===== config.mk =====
export PLATFORM = asap7
export DESIGN_NAME = io_uart_tx_flat
export DESIGN_NICKNAME = d
export VERILOG_FILES = /design/src/rtl/io_uart_tx_if.sv /design/src/rtl/io_uart_tx.sv /design/src/flat_wrapper.sv
export SDC_FILE = /design/constraint.sdc
export NUM_CORES = 1
export LEC_CHECK = 0
export BUFFER_PORTS_ARGS = -buffer_cell BUFx2_ASAP7_75t_R
export CAP_MARGIN = 5
export CORE_ASPECT_RATIO = 0.8
export CORE_MARGIN = 2
export CORE_UTILIZATION = 60
export CORNER = TC
export DETAILED_ROUTE_END_ITERATION = 16
export PLACE_DENSITY_LB_ADDON = 0.05
export RECOVER_POWER = 50
export SETUP_SLACK_MARGIN = 20.0
export SLEW_MARGIN = 25
export SYNTH_ARGS = -nofsm -noshare
export SYNTH_HDL_FRONTEND = slang
export SYNTH_SLANG_ARGS = --single-unit
export TNS_END_PERCENT = 20

===== constraint.sdc =====
# times in ps, capacitances in fF
create_clock -name i_w_clk -period 390 [get_ports i_w_clk]
set_clock_uncertainty 15 [all_clocks]
set_input_delay 19.5 -clock i_w_clk [delete_from_list [all_inputs] [get_ports i_w_clk]]
set_output_delay 19.5 -clock i_w_clk [all_outputs]
set_load 5 [all_outputs]

===== src/rtl/io_uart_tx_if.sv =====
// CPU IO-port bus as seen by the UART transmitter.
// The master drives strobes, address and write data; the slave returns read data.
`timescale 1ns/1ps
interface io_uart_tx_if #(
    parameter int unsigned p_data_width = 16,
    parameter int unsigned p_port_width = 8
);
    logic                    i_w_io_oe;
    logic                    i_w_io_we;
    logic [p_port_width-1:0] i_w_io_port;
    logic [p_data_width-1:0] i_w_io_in;
    logic [p_data_width-1:0] o_w_io_out;

    modport master (
        output i_w_io_oe,
        output i_w_io_we,
        output i_w_io_port,
        output i_w_io_in,
        input  o_w_io_out
    );

    modport slave (
        input  i_w_io_oe,
        input  i_w_io_we,
        input  i_w_io_port,
        input  i_w_io_in,
        output o_w_io_out
    );
endinterface


===== src/rtl/io_uart_tx.sv =====
// IO-mapped UART transmitter: 4-entry byte FIFO, programmable bit divisor,
// 8N1 framing with back-to-back frames when the FIFO has more data.
`timescale 1ns/1ps
module io_uart_tx #(
    parameter int unsigned             p_data_width    = 16,
    parameter int unsigned             p_port_width    = 8,
    parameter logic [p_port_width-1:0] p_base_port     = 8'h10,
    parameter logic [15:0]             p_reset_divisor = 16'd15
) (
    input  logic        i_w_clk,
    input  logic        i_w_reset,
    io_uart_tx_if.slave io,
    output logic        o_w_tx
);
    localparam logic [1:0] S_IDLE  = 2'd0;
    localparam logic [1:0] S_START = 2'd1;
    localparam logic [1:0] S_DATA  = 2'd2;
    localparam logic [1:0] S_STOP  = 2'd3;

    localparam logic [p_port_width-1:0] lp_port_data   = p_base_port;
    localparam logic [p_port_width-1:0] lp_port_status = p_base_port + p_port_width'(1);
    localparam logic [p_port_width-1:0] lp_port_div    = p_base_port + p_port_width'(2);

    logic [1:0]  state_q, state_d;
    logic        tx_q, tx_d;
    logic [15:0] cyc_q, cyc_d;
    logic [2:0]  bit_q, bit_d;
    logic [15:0] cur_div_q, cur_div_d;
    logic [7:0]  shreg_q, shreg_d;
    logic [15:0] div_q, div_d;
    logic        ovf_q, ovf_d;
    logic [1:0]  wr_ptr_q, wr_ptr_d;
    logic [1:0]  rd_ptr_q, rd_ptr_d;
    logic [2:0]  count_q, count_d;
    logic [7:0]  fifo_q [4];
    logic [7:0]  fifo_d [4];

    logic sel_data, sel_status, sel_div;
    logic empty, full, busy;
    logic wr_data, push, pop, ovf_set, status_rd, bit_end;
    logic [15:0] status;

    assign sel_data   = (io.i_w_io_port == lp_port_data);
    assign sel_status = (io.i_w_io_port == lp_port_status);
    assign sel_div    = (io.i_w_io_port == lp_port_div);

    assign empty     = (count_q == 3'd0);
    assign full      = (count_q == 3'd4);
    assign busy      = (state_q != S_IDLE);
    assign wr_data   = io.i_w_io_we && sel_data;
    assign push      = wr_data && !full;
    assign ovf_set   = wr_data && full;
    assign status_rd = io.i_w_io_oe && sel_status;
    assign bit_end   = (cyc_q == cur_div_q);

    assign status = {9'd0, count_q, ovf_q, busy, full, empty};

    // Read data is zero unless selected so it can be OR-ed with other peripherals.
    always_comb begin
        io.o_w_io_out = '0;
        if (io.i_w_io_oe && sel_status) begin
            io.o_w_io_out = p_data_width'(status);
        end else if (io.i_w_io_oe && sel_div) begin
            io.o_w_io_out = p_data_width'(div_q);
        end
    end

    always_comb begin
        div_d = div_q;
        if (io.i_w_io_we && sel_div) begin
            div_d = io.i_w_io_in[15:0];
        end
        ovf_d = ovf_q;
        if (ovf_set) begin
            ovf_d = 1'b1;
        end else if (status_rd) begin
            ovf_d = 1'b0;
        end
    end

    // Each bit boundary latches the divisor, so a DIV write never stretches the current bit.
    always_comb begin
        state_d   = state_q;
        tx_d      = tx_q;
        cyc_d     = cyc_q;
        bit_d     = bit_q;
        cur_div_d = cur_div_q;
        shreg_d   = shreg_q;
        pop       = 1'b0;
        case (state_q)
            S_IDLE: begin
                tx_d = 1'b1;
                if (!empty) begin
                    pop       = 1'b1;
                    state_d   = S_START;
                    tx_d      = 1'b0;
                    cyc_d     = '0;
                    bit_d     = '0;
                    cur_div_d = div_d;
                    shreg_d   = fifo_q[rd_ptr_q];
                end
            end
            S_START: begin
                if (bit_end) begin
                    state_d   = S_DATA;
                    tx_d      = shreg_q[0];
                    cyc_d     = '0;
                    bit_d     = '0;
                    cur_div_d = div_d;
                end else begin
                    cyc_d = cyc_q + 16'd1;
                end
            end
            S_DATA: begin
                if (bit_end) begin
                    cyc_d     = '0;
                    cur_div_d = div_d;
                    if (bit_q == 3'd7) begin
                        state_d = S_STOP;
                        tx_d    = 1'b1;
                    end else begin
                        bit_d   = bit_q + 3'd1;
                        shreg_d = {1'b0, shreg_q[7:1]};
                        tx_d    = shreg_q[1];
                    end
                end else begin
                    cyc_d = cyc_q + 16'd1;
                end
            end
            default: begin
                if (bit_end) begin
                    cyc_d     = '0;
                    cur_div_d = div_d;
                    if (!empty) begin
                        pop     = 1'b1;
                        state_d = S_START;
                        tx_d    = 1'b0;
                        bit_d   = '0;
                        shreg_d = fifo_q[rd_ptr_q];
                    end else begin
                        state_d = S_IDLE;
                        tx_d    = 1'b1;
                    end
                end else begin
                    cyc_d = cyc_q + 16'd1;
                end
            end
        endcase
    end

    always_comb begin
        fifo_d   = fifo_q;
        wr_ptr_d = wr_ptr_q;
        rd_ptr_d = rd_ptr_q;
        count_d  = count_q;
        if (push) begin
            fifo_d[wr_ptr_q] = io.i_w_io_in[7:0];
            wr_ptr_d         = wr_ptr_q + 2'd1;
        end
        if (pop) begin
            rd_ptr_d = rd_ptr_q + 2'd1;
        end
        case ({push, pop})
            2'b10:   count_d = count_q + 3'd1;
            2'b01:   count_d = count_q - 3'd1;
            default: count_d = count_q;
        endcase
    end

    always_ff @(posedge i_w_clk or negedge i_w_reset) begin
        if (!i_w_reset) begin
            state_q   <= S_IDLE;
            tx_q      <= 1'b1;
            cyc_q     <= '0;
            bit_q     <= '0;
            cur_div_q <= p_reset_divisor;
            div_q     <= p_reset_divisor;
            ovf_q     <= 1'b0;
            wr_ptr_q  <= '0;
            rd_ptr_q  <= '0;
            count_q   <= '0;
        end else begin
            state_q   <= state_d;
            tx_q      <= tx_d;
            cyc_q     <= cyc_d;
            bit_q     <= bit_d;
            cur_div_q <= cur_div_d;
            div_q     <= div_d;
            ovf_q     <= ovf_d;
            wr_ptr_q  <= wr_ptr_d;
            rd_ptr_q  <= rd_ptr_d;
            count_q   <= count_d;
        end
    end

    // Storage only; validity is tracked by the reset-cleared pointers and count.
    always_ff @(posedge i_w_clk) begin
        fifo_q  <= fifo_d;
        shreg_q <= shreg_d;
    end

    assign o_w_tx = tx_q;
endmodule


===== src/flat_wrapper.sv =====
// flat-port wrapper written by rule: the top's interface ports become plain ports
module io_uart_tx_flat 
#(
    parameter int unsigned             p_data_width    = 16,
    parameter int unsigned             p_port_width    = 8,
    parameter logic [p_port_width-1:0] p_base_port     = 8'h10,
    parameter logic [15:0]             p_reset_divisor = 16'd15
)
  (i_w_clk, i_w_reset, o_w_tx, io_i_w_io_oe, io_i_w_io_we, io_i_w_io_port, io_i_w_io_in, io_o_w_io_out);
  io_uart_tx_if #(.p_data_width(p_data_width), .p_port_width(p_port_width)) io_i ();
  input  logic i_w_clk;
  input  logic i_w_reset;
  output logic o_w_tx;
  input wire logic [$bits(io_i.i_w_io_oe)-1:0] io_i_w_io_oe;
  input wire logic [$bits(io_i.i_w_io_we)-1:0] io_i_w_io_we;
  input wire logic [$bits(io_i.i_w_io_port)-1:0] io_i_w_io_port;
  input wire logic [$bits(io_i.i_w_io_in)-1:0] io_i_w_io_in;
  output wire logic [$bits(io_i.o_w_io_out)-1:0] io_o_w_io_out;
  assign io_i.i_w_io_oe = io_i_w_io_oe;
  assign io_i.i_w_io_we = io_i_w_io_we;
  assign io_i.i_w_io_port = io_i_w_io_port;
  assign io_i.i_w_io_in = io_i_w_io_in;
  assign io_o_w_io_out = io_i.o_w_io_out;
  io_uart_tx #(.p_data_width(p_data_width), .p_port_width(p_port_width), .p_base_port(p_base_port), .p_reset_divisor(p_reset_divisor)) u_core (.i_w_clk(i_w_clk), .i_w_reset(i_w_reset), .io(io_i), .o_w_tx(o_w_tx));
endmodule

==> metrics.txt, run 1 <==
initial core utilization 62.7%; pin count of the biggest net entering global routing 31; final worst setup slack around 25 ps; Syn-to-layout area delta 19.2%; first-pass GRT wire length 2470 um; Max IR drop VDD 2.48 mV; HP Class primary input to flip-flop; Worst EP arrival 402 ps; layout cell share with drive strength beyond 1 39.9%; sequential share of the synthesized area ~46%; top_reg_cell synth DFFASRHQNx1; drt wl/cell 2.02 um; filler instances 594; Setup crit start kind flip-flop; Slew Limit Fails 0; RSZ-0062 raised after global routing no; multi-input combinational cell area 37.5 um^2; CTS tree done; Final period util 93.7%; Final Hold Fails 0; Crit Path Max Fanout 9; core area 122 um^2; DR iter-0 viols 162; Worst Max-Slew Pin Slew around 130 ps; drt drc 0; die area 235 um^2; min cycle time layout 365 ps; Synth top cells by count NAND2x1, OA21x2, DFFASRHQNx1; setup_tns 0 ps; synth warn 1; I/O Pins 45; Post-DP HPWL between 1000 and 1500 um; Die W 16.6 um; post-synth cell types 34; worst skew pair latency between 60 and 70 ps; most frequent cell after synthesis NAND2x1; largest cells by area after synthesis DFFASRHQNx1, DFFHQNx1, NAND2x1, OA21x2, XOR2x2; WL final around 1600 um; post-DR vias/cell just over 7; pre-CTS setup slack 32.7 ps; critical path data required time 427 ps; Crit Path Category flip-flop to flip-flop; DRT Pass-1 Iters 4; Post-Syn Instances 530; Pwr per Cell Area 5560 nW/um^2; Final GP Congestion 0.584; total global-route track usage 8.09%; Worst-path clk slew around 34 ps; final setup fails 0; worst-case clock buffer depth 2; Synth Cell Area roughly 77 um^2; post-CTS sizing 0; Die Ht around 14 um; Pleak 86.4 nW; max frequency 2740 MHz; Sink Count 102; ANT cells 0; max cap viols 0; num rows 36; Yosys top cell area share 30.6%; register bit total from synthesis approximately 100; leading area contributor after synthesis DFFASRHQNx1; TritonCTS buffer count 9; Final ANT Viol Nets 0; CP Capture Type flip-flop; async set-or-reset flop fraction in the synthesized netlist between 60% and 70%; fin nets 730; outcome finished, final reports clean; max_slew headroom 59.7%; Register Area 35.2 um^2; number of buffers added on ports 44; Post-Syn Area per Cell 0.145 um^2; number of global-route vias before repair 4738; H-tree depth 3; vias 5500; CTS Root Cell BUFx4; total gr overflow 0
-- layout make-up --
type	count	share of cell area, %
clock inverters	6	1.43
well taps	72	2.30
tie cells	62	2.97
inverters	36	1.72
flip-flops and latches	102	38.5
clock buffers	10	1.48
multi-input cells	363	41.0
repair buffers	128	10.7
-- worst max-delay path, stage by stage (launching register included) --
cell,delay [ps]
DFFASRHQNx1,82
XOR2x2,38
OR4x1,37
OR5x1,58
OA21x2,45
BUFx3,32
NOR2x1,18
AO21x1,21
-- state kept, by name, indices dropped and copies added (netlist names) --
signal,count
u_core.fifo_q,32
u_core.cur_div_q,16
u_core.cyc_q,16
u_core.div_q,16
u_core.shreg_q,8
u_core.bit_q,3
u_core.count_q,3
u_core.rd_ptr_q,2
u_core.state_q,2
u_core.wr_ptr_q,2
u_core.o_w_tx,1
u_core.ovf_q,1
-- path summary, 6_finish.rpt --
check / cells after the start / from / slack [ps] / end
setup / recovery: 7 / u_core.cyc_q[1]$_DFFE_PN0P_ / 25 / u_core.bit_q[0]$_DFFE_PN0P_
hold / removal: 5 / io_i_w_io_in[14] / 4 / u_core.div_q[14]$_DFF_PN0_
setup reg to reg: 7 / u_core.cyc_q[1]$_DFFE_PN0P_ / 25 / u_core.bit_q[0]$_DFFE_PN0P_
hold reg to reg: 1 / u_core.shreg_q[3]$_DFFE_PP_ / 35 / u_core.shreg_q[3]$_DFFE_PP_
max in group asynchronous: 5 / i_w_reset / 267 / u_core.div_q[0]$_DFF_PN1_
min in group asynchronous: 5 / i_w_reset / 10 / u_core.cyc_q[11]$_DFFE_PN0P_
-- power breakdown --
group | total, mW | internal (mW) | switching, mW | leakage (nW)
registers | 0.269 | 0.264 | 0.00402 | 19.7
logic | 0.0405 | 0.0194 | 0.0211 | 63.9
clock network | 0.199 | 0.0795 | 0.120 | 2.71
total | 0.508 | 0.363 | 0.145 | 86.4
-- what timing repair did --
action / 4_1_cts / 5_1_grt
endpoints found under the setup margin: 0 / 13
hold buffers: 64 / 0
setup buffers: 0 / 3
hold endpoints to repair: 90 / 0
-- through the flow --
stage / power (mW) / hold WS, ps / area (um^2) / cells / utilization (%)
final: 0.508 / 4.39 / 91.4 / 779 / 74.8
after floorplan: 0.296 / -22.2 / 79.4 / 591 / -
after CTS: 0.509 / 2.85 / 91.3 / 776 / 74.6
after detailed placement: 0.309 / 30.2 / 83.9 / 696 / 68.6
after global placement: 0.309 / 30.4 / 83.9 / 696 / 68.6
after global routing: 0.522 / 1.81 / 91.4 / 779 / 74.8
-- cell usage in the layout (no fill, tap or decap), drive strengths merged, types with 3 or more instances in the layout --
cell type	instances
OA22	7
OA21	70
NOR2	27
XOR2	18
OR3	17
DFFHQN	40
NAND2	96
AND3	17
OA211	16
OAI22	6
OR2	10
INV	39
AO21	21
OR5	7
BUF	138
XNOR2	6
DFFASRHQN	62
CKINVDC	3
AND2	8
AND4	3
OR4	9
TIEHI	62
OAI21	13
-- kinds of logic after synthesis --
logic type	after synthesis	share of synthesized area (%)
AO/OA/AOI/OAI	141	20.3
flip-flops	102	45.8
AND/OR/NAND/NOR	198	23.5
other	1	0.0570
buffers and inverters	64	5.24
XOR/XNOR	24	5.05
-- layer usage --
metal  GRT usage (%)  routed length [um]  vias to the layer above
M7                 0                   0                        -
M6                 0                   0                        0
M5              1.65                  30                        0
M4              2.56                 210                       36
M3              15.2                 735                      407
M2              20.2                 593                     2988
M1                 -                   -                     2069
(Power assumes the default switching activity.)
==> run 2: changes to the inputs <==
--- a/config.mk
+++ b/config.mk
@@ -7,10 +7,10 @@
 export LEC_CHECK = 0
 export BUFFER_PORTS_ARGS = -buffer_cell BUFx2_ASAP7_75t_R
 export CAP_MARGIN = 5
-export CORE_ASPECT_RATIO = 0.8
 export CORE_MARGIN = 2
 export CORE_UTILIZATION = 60
 export CORNER = TC
+export CTS_BUF_LIST = BUFx16f_ASAP7_75t_R
 export DETAILED_ROUTE_END_ITERATION = 16
 export PLACE_DENSITY_LB_ADDON = 0.05
 export RECOVER_POWER = 50
==> metrics.txt, run 2 (same netlist as run 1, synthesis figures left out) <==
Final ANT Viol Nets 0 (unchanged); HP Class primary input to asynchronous set/reset pin; Pleak 86.0 nW (-0.44%); initial core utilization 61.7% (-1.0 points); max frequency 2750 MHz (+0.43%); drt drc 0 (unchanged); total global-route track usage 7.77% (-0.33 points); CP top delay family simple AND/OR/NAND/NOR gates; Die W 15.3 um (-8.0%); first-pass GRT wire length 2350 um (-5.0%); max reg flops 32 (unchanged); CTS Root Cell BUFx16f; Slew Limit Fails 0 (unchanged); worst-case clock buffer depth 2 (unchanged); vias 5206 (-5.3%); RSZ-0062 raised after global routing no; CTS tree done; min cycle time layout 364 ps (-1.56 ps); Final Hold Fails 0 (unchanged); DRT Pass-1 Iters 4 (unchanged); Pwr per Cell Area 6660 nW/um^2 (+20%); Crit Path Category flip-flop to flip-flop; Critical path buffers and inverters 1 (unchanged); CP Capture Type flip-flop; Worst-path clk slew 13 ps (-21 ps); slowest library cell on the worst path DFFASRHQNx1; setup_tns 0 ps (unchanged); Final GP Congestion 0.584 (about the same); slowest stage delay, CP 78 ps (-4 ps); max cap viols 0 (unchanged); final setup fails 0 (unchanged); Max IR drop VDD 8.14 mV (+230%); die area 234 um^2 (-0.24%); FF-to-FF Start u_core.cyc_q[6]$_DFFE_PN0P_; I/O Pins 45 (unchanged); most frequent cells in the layout NAND2x1, BUFx2, OA21x2; Syn-to-layout area delta 17.6%; Post-DP HPWL 1050 um (-4.4%); Crit path depth 7 (unchanged); max_slew headroom 42.4% (-17 points); WL final 1470 um (-6.6%); drt wl/cell 1.95 um (-3.5%); filler instances 618 (+4.0%); crit-path cells XOR2x1 > OR4x1 > OR5x1 > BUFx3 > OA31x2 > OR3x1 > XNOR2x2; DR iter-0 viols 122 (-25%); fin nets 695 (-4.8%); num rows 41 (+14%); number of global-route vias before repair 4700 (-0.80%); TritonCTS buffer count 9 (unchanged); layout cell share with drive strength beyond 1 36.9% (-3.0 points); ANT cells 0 (unchanged); H-tree depth 3 (unchanged); Die Ht 15.3 um (+8.5%); critical path data required time 405 ps (-22 ps); Crit Path Max Fanout 5 (-4); worst skew pair latency 50 ps (-19 ps); Register Area 35.2 um^2 (unchanged); Worst Setup SP u_core.cyc_q[6]$_DFFE_PN0P_; Worst EP arrival 378 ps (-23 ps); Worst Max-Slew Pin Slew 184 ps (+55.4 ps); Sink Count 102 (unchanged); Final period util 93.3% (-0.40 points); pin count of the biggest net entering global routing 39 (+26%); Largest Register u_core.fifo_q; number of buffers added on ports 44 (unchanged); multi-input combinational cell area 37.6 um^2 (+0.19%); hold_ws 0.709 ps (-3.68 ps); Reg2Reg Depth 7 (unchanged); total gr overflow 0 (unchanged); core area 124 um^2 (+1.7%); outcome finished, final reports clean; post-DR vias/cell 6.90 (-2.2%); Setup crit start kind flip-flop; commonest non-fill, non-tap cell in the layout NAND2x1
==> run 2: area by class of cell <==
| cell class | instances | share of cell area [%] |
|---|---|---|
| Tie cell | 62 | 3.00 |
| Clock buffer | 9 | 3.20 |
| Sequential cell | 102 | 39.0 |
| Timing Repair Buffer | 93 | 7.93 |
| Multi-Input combinational cell | 363 | 41.6 |
| Tap cell | 82 | 2.65 |
| Clock inverter | 7 | 0.889 |
| Inverter | 36 | 1.74 |
==> run 2: worst register-to-register path: cells and delay by family, from the launching register on <==
family | cells | stage delay (ps)
simple gates | 3 | 131
flops | 1 | 78
xor+xnor | 2 | 63
compound gates | 1 | 29
buf+inv | 1 | 28
==> run 2: path summary, 6_finish.rpt <==
path                       slack [ps]                        endpoint
hold reg to reg                    36     u_core.shreg_q[6]$_DFFE_PP_
setup reg to reg                   26  u_core.rd_ptr_q[1]$_DFFE_PN0P_
hold / removal                    0.7    u_core.cyc_q[11]$_DFFE_PN0P_
max in group asynchronous         227       u_core.div_q[7]$_DFF_PN0_
min in group i_w_clk                3     u_core.fifo_q[23]$_DFFE_PP_
setup / recovery                   26  u_core.rd_ptr_q[1]$_DFFE_PN0P_
==> run 2: per-layer routing <==
| layer | global-route usage, % | wire, um | vias to the layer above | part of all wire (%) |
|---|---|---|---|---|
| M1 | - | - | 2000 | - |
| M2 | 18.4 | 582 | 2883 | 40 |
| M3 | 15.0 | 708 | 288 | 48 |
| M4 | 3.11 | 149 | 35 | 10 |
| M5 | 1.58 | 26 | 0 | 1.8 |
| M6 | 0 | 0 | 0 | 0 |
| M7 | 0 | 0 | - | 0 |
==> run 2: power by group <==
group          internal (mW)  switching, mW  leakage (nW)
Combinational         0.0151         0.0188          61.0
Sequential             0.269        0.00427          19.7
Clock                  0.167          0.127          5.27
Total                  0.451          0.150          86.0
==> run 2: per-stage QoR <==
stage	cell area [um^2]	utilization [%]	std cells	setup WS [ps]	power, mW
final	90.3	72.6	754	26.3	0.601
after global routing	90.3	72.6	754	19.8	0.615
after CTS	89.9	72.3	750	28.7	0.603
after detailed placement	84.2	67.7	706	32.0	0.309
after global placement	84.2	67.7	706	39.0	0.308
after floorplan	79.4	-	591	45.9	0.296
==> run 2: what timing repair did <==
| item | 4_1_cts | 5_1_grt |
|---|---|---|
| endpoints found under the setup margin | 0 | 14 |
| gates resized for setup | 0 | 2 |
| hold endpoints to repair | 77 | 0 |
| setup buffers | 0 | 4 |
| hold buffers | 28 | 0 |
==> run 3: changes to the inputs <==
--- a/config.mk
+++ b/config.mk
@@ -5,10 +5,11 @@
 export SDC_FILE = /design/constraint.sdc
 export NUM_CORES = 1
 export LEC_CHECK = 0
+export ABC_AREA = 1
 export BUFFER_PORTS_ARGS = -buffer_cell BUFx2_ASAP7_75t_R
 export CAP_MARGIN = 5
 export CORE_MARGIN = 2
-export CORE_UTILIZATION = 60
+export CORE_UTILIZATION = 61
 export CORNER = TC
 export CTS_BUF_LIST = BUFx16f_ASAP7_75t_R
 export DETAILED_ROUTE_END_ITERATION = 16
@@ -19,4 +20,4 @@
 export SYNTH_ARGS = -nofsm -noshare
 export SYNTH_HDL_FRONTEND = slang
 export SYNTH_SLANG_ARGS = --single-unit
-export TNS_END_PERCENT = 20
+export TNS_END_PERCENT = 50
==> metrics.txt, run 3 <==
CTS tree done; hold_ws 0.111 ps (-0.598 ps); Post-Syn Area per Cell 0.132 um^2 (-8.8%); leading area contributor after synthesis DFFASRHQNx1; post-CTS sizing 0 (unchanged); DRT Pass-1 Iters 4 (unchanged); worst-case clock buffer depth 2 (unchanged); most frequent CP cell NOR2x2; initial core utilization 63.3% (+1.6 points); RSZ-0062 raised after global routing no; most frequent cells in the layout INVx1, NAND2x1, OAI21x1; Cell Int Power 0.461 mW (+2.3%); post-synthesis adder-cell area fraction 0% (unchanged); dominant combinational cell family by area after synthesis compound AO/OA/AOI/OAI gates; layout cell share with drive strength beyond 1 21.3% (-16 points); fin nets 821 (+18%); Register Area 35.2 um^2 (unchanged); pre-CTS setup slack 37.5 ps (+5.53 ps); total global-route track usage 8.19% (+0.42 points); slowest stage delay, CP 73 ps (-5 ps); Pleak 91.7 nW (+6.7%); max frequency 2790 MHz (+1.5%); Crit Path Max Fanout 21 (+16); Simple-Gate Fraction of Synth Area 20.8% (-2.7 points); slowest library cell on the worst path DFFASRHQNx1; Yosys top cell area share 26.8% (-3.9 points); top_reg_cell synth DFFASRHQNx1; first-pass GRT wire length 2760 um (+17%); Worst Max-Slew Pin Slew 126 ps (-57.9 ps); Pwr per Cell Area 6260 nW/um^2 (-6.0%); async set-or-reset flop fraction in the synthesized netlist 60.8% (unchanged); Die Ht 16.0 um (+4.5%); Post-DP HPWL 1280 um (+22%); Largest Register u_core.fifo_q; number of global-route vias before repair 5369 (+14%); critical path data required time 404 ps (about the same); total gr overflow 0 (unchanged); Clock power frac 50.8% (+1.9 points); H-tree depth 3 (unchanged); Final ANT Viol Nets 0 (unchanged); Final GP Congestion 0.561 (-4.0%); register bit total from synthesis 102 (unchanged); most frequent cell after synthesis INVx1; Setup crit start kind flip-flop; drt drc 0 (unchanged); CTS Root Cell BUFx16f; crit-path cells XOR2x1 > INVx1 > NAND2x1 > NOR2x1 > NAND2x1 > NOR2x2 > NOR2x2 > NOR2x2 > INVx4 > BUFx3 > OAI21x1; number of buffers added on ports 44 (unchanged); ANT cells 0 (unchanged); Seq pwr share 41.5% (-3.9 points); Final Hold Fails 0 (unchanged); outcome finished, final reports clean; Max IR drop VDD 4.64 mV (-43%); HP Class primary input to asynchronous set/reset pin; Sink Count 102 (unchanged); max reg flops 32 (unchanged); Worst EP arrival 372 ps (-6 ps); drt wl/cell 1.92 um (-1.3%); final core utilization 72.5% (-0.091 points); post-DR vias/cell 6.66 (-3.5%); Syn-to-layout area delta 14.4%; multi-input combinational cell area 44.1 um^2 (+17%); Synth Cell Area 87.8 um^2 (+14%); post-synth cell types 36 (+5.9%); I/O Pins 45 (unchanged); Sw Pwr 0.167 mW (+12%); Compound-Gate Fraction of Synth Area 22.2% (+1.9 points); setup_tns 0 ps (unchanged); Final period util 91.9% (-1.4 points); Post-Syn Instances 665 (+25%); WL M3 800 um (+13%); Crit Path Category flip-flop to flip-flop; max cap viols 0 (unchanged); Slew Limit Fails 0 (unchanged); CP top delay family simple AND/OR/NAND/NOR gates; final worst setup slack 31.7 ps (+5.38 ps); filler instances 698 (+13%); pin count of the biggest net entering global routing 24 (-38%); M2 WL 648 um (+11%); worst skew pair latency 49 ps (about the same); Sw Ratio 26.6% (+1.7 points); max_slew headroom 60.5% (+18 points); CP Capture Type flip-flop; largest cells by area after synthesis DFFASRHQNx1, DFFHQNx1, OAI21x1, NAND2x1, AO21x1; core area 139 um^2 (+11%); WL final 1700 um (+16%); XOR/XNOR Fraction of Synth Area 7.41% (+2.4 points); die area 256 um^2 (+9.2%); Synth top cells by count INVx1, NAND2x1, OAI21x1; Critical path buffers and inverters 3 (+2); TritonCTS buffer count 9 (unchanged); final setup fails 0 (unchanged); Die W 16.0 um (+4.5%); Comb power frac 7.6% (+1.9 points); Worst-path clk slew 13 ps (about the same); synth warn 1 (unchanged); DR iter-0 viols 166 (+36%); commonest non-fill, non-tap cell in the layout INVx1; vias 5888 (+13%); Reg2Reg Setup Slack 32 ps (+5 ps); sequential share of the synthesized area 40.1% (-5.8 points); M4 routed WL 230 um (+54%); num rows 43 (+4.9%); min cycle time layout 358 ps (-5.38 ps); top sig layer M6
==> run 3: routing by layer <==
metal / up-vias / track usage (%)
M1: 2279 / -
M2: 3242 / 19.7
M3: 337 / 15.6
M4: 28 / 3.73
M5: 2 / 0.981
M6: 0 / 0
M7: - / 0
==> run 3: cell type report <==
cell class | instances | area share (%)
Multi-Input combinational cell | 416 | 43.9
Inverter | 118 | 5.23
Tie cell | 62 | 2.70
Tap cell | 86 | 2.50
Clock inverter | 6 | 1.03
Clock buffer | 10 | 3.19
Timing Repair Buffer | 84 | 6.43
Sequential cell | 102 | 35.0
==> run 3: metrics by stage <==
step | area (um^2) | std cells | power [mW]
2_1_floorplan | 90.4 | 726 | 0.299
3_3_place_gp | 95.1 | 850 | 0.311
3_5_place_dp | 95.1 | 850 | 0.312
4_1_cts | 101 | 884 | 0.631
5_1_grt | 100 | 884 | 0.644
6_report | 100 | 884 | 0.629
==> run 3: final timing paths <==
path	startpoint	endpoint	cells after the start
max in group asynchronous	i_w_reset	u_core.cur_div_q[8]$_DFFE_PN0P_	4
hold / removal	i_w_reset	u_core.cyc_q[4]$_DFFE_PN0P_	3
min in group i_w_clk	io_i_w_io_in[0]	u_core.fifo_q[16]$_DFFE_PP_	3
hold reg to reg	u_core.shreg_q[7]$_SDFFCE_PP0P_	u_core.shreg_q[7]$_SDFFCE_PP0P_	1
setup reg to reg	u_core.cyc_q[15]$_DFFE_PN0P_	u_core.cur_div_q[13]$_DFFE_PN0P_	11
setup / recovery	u_core.cyc_q[15]$_DFFE_PN0P_	u_core.cur_div_q[13]$_DFFE_PN0P_	11
==> run 3: kinds of logic (layout without fill, tap and decap cells) <==
group | after synthesis | in the layout
flops | 102 | 102
other cells | 1 | 62
xor+xnor | 39 | 39
simple gates | 189 | 189
compound gates | 188 | 188
buf+inv | 146 | 218
==> run 3: power groups by stage <==
stage	clock [mW]	sequential (mW)	combinational, mW
after detailed placement	0	0.267	0.0448
after global placement	0	0.267	0.0443
after CTS	0.321	0.261	0.0480
after floorplan	0	0.267	0.0315
final	0.320	0.261	0.0480
after global routing	0.332	0.261	0.0508
==> run 3: worst register-to-register path, stage delays in order (launching register included) <==
cell and delay [ps]:
DFFASRHQNx1 73, XOR2x1 37, INVx1 15, NAND2x1 11, NOR2x1 12, NAND2x1 14, NOR2x2 16, NOR2x2 23
NOR2x2 27, INVx4 28, BUFx3 50, OAI21x1 17
==> run 3: what timing repair did <==
item | in CTS | in global routing
setup buffers | 0 | 0
setup endpoints to repair | 0 | 0
hold buffers | 18 | 0
hold endpoints to repair | 64 | 0
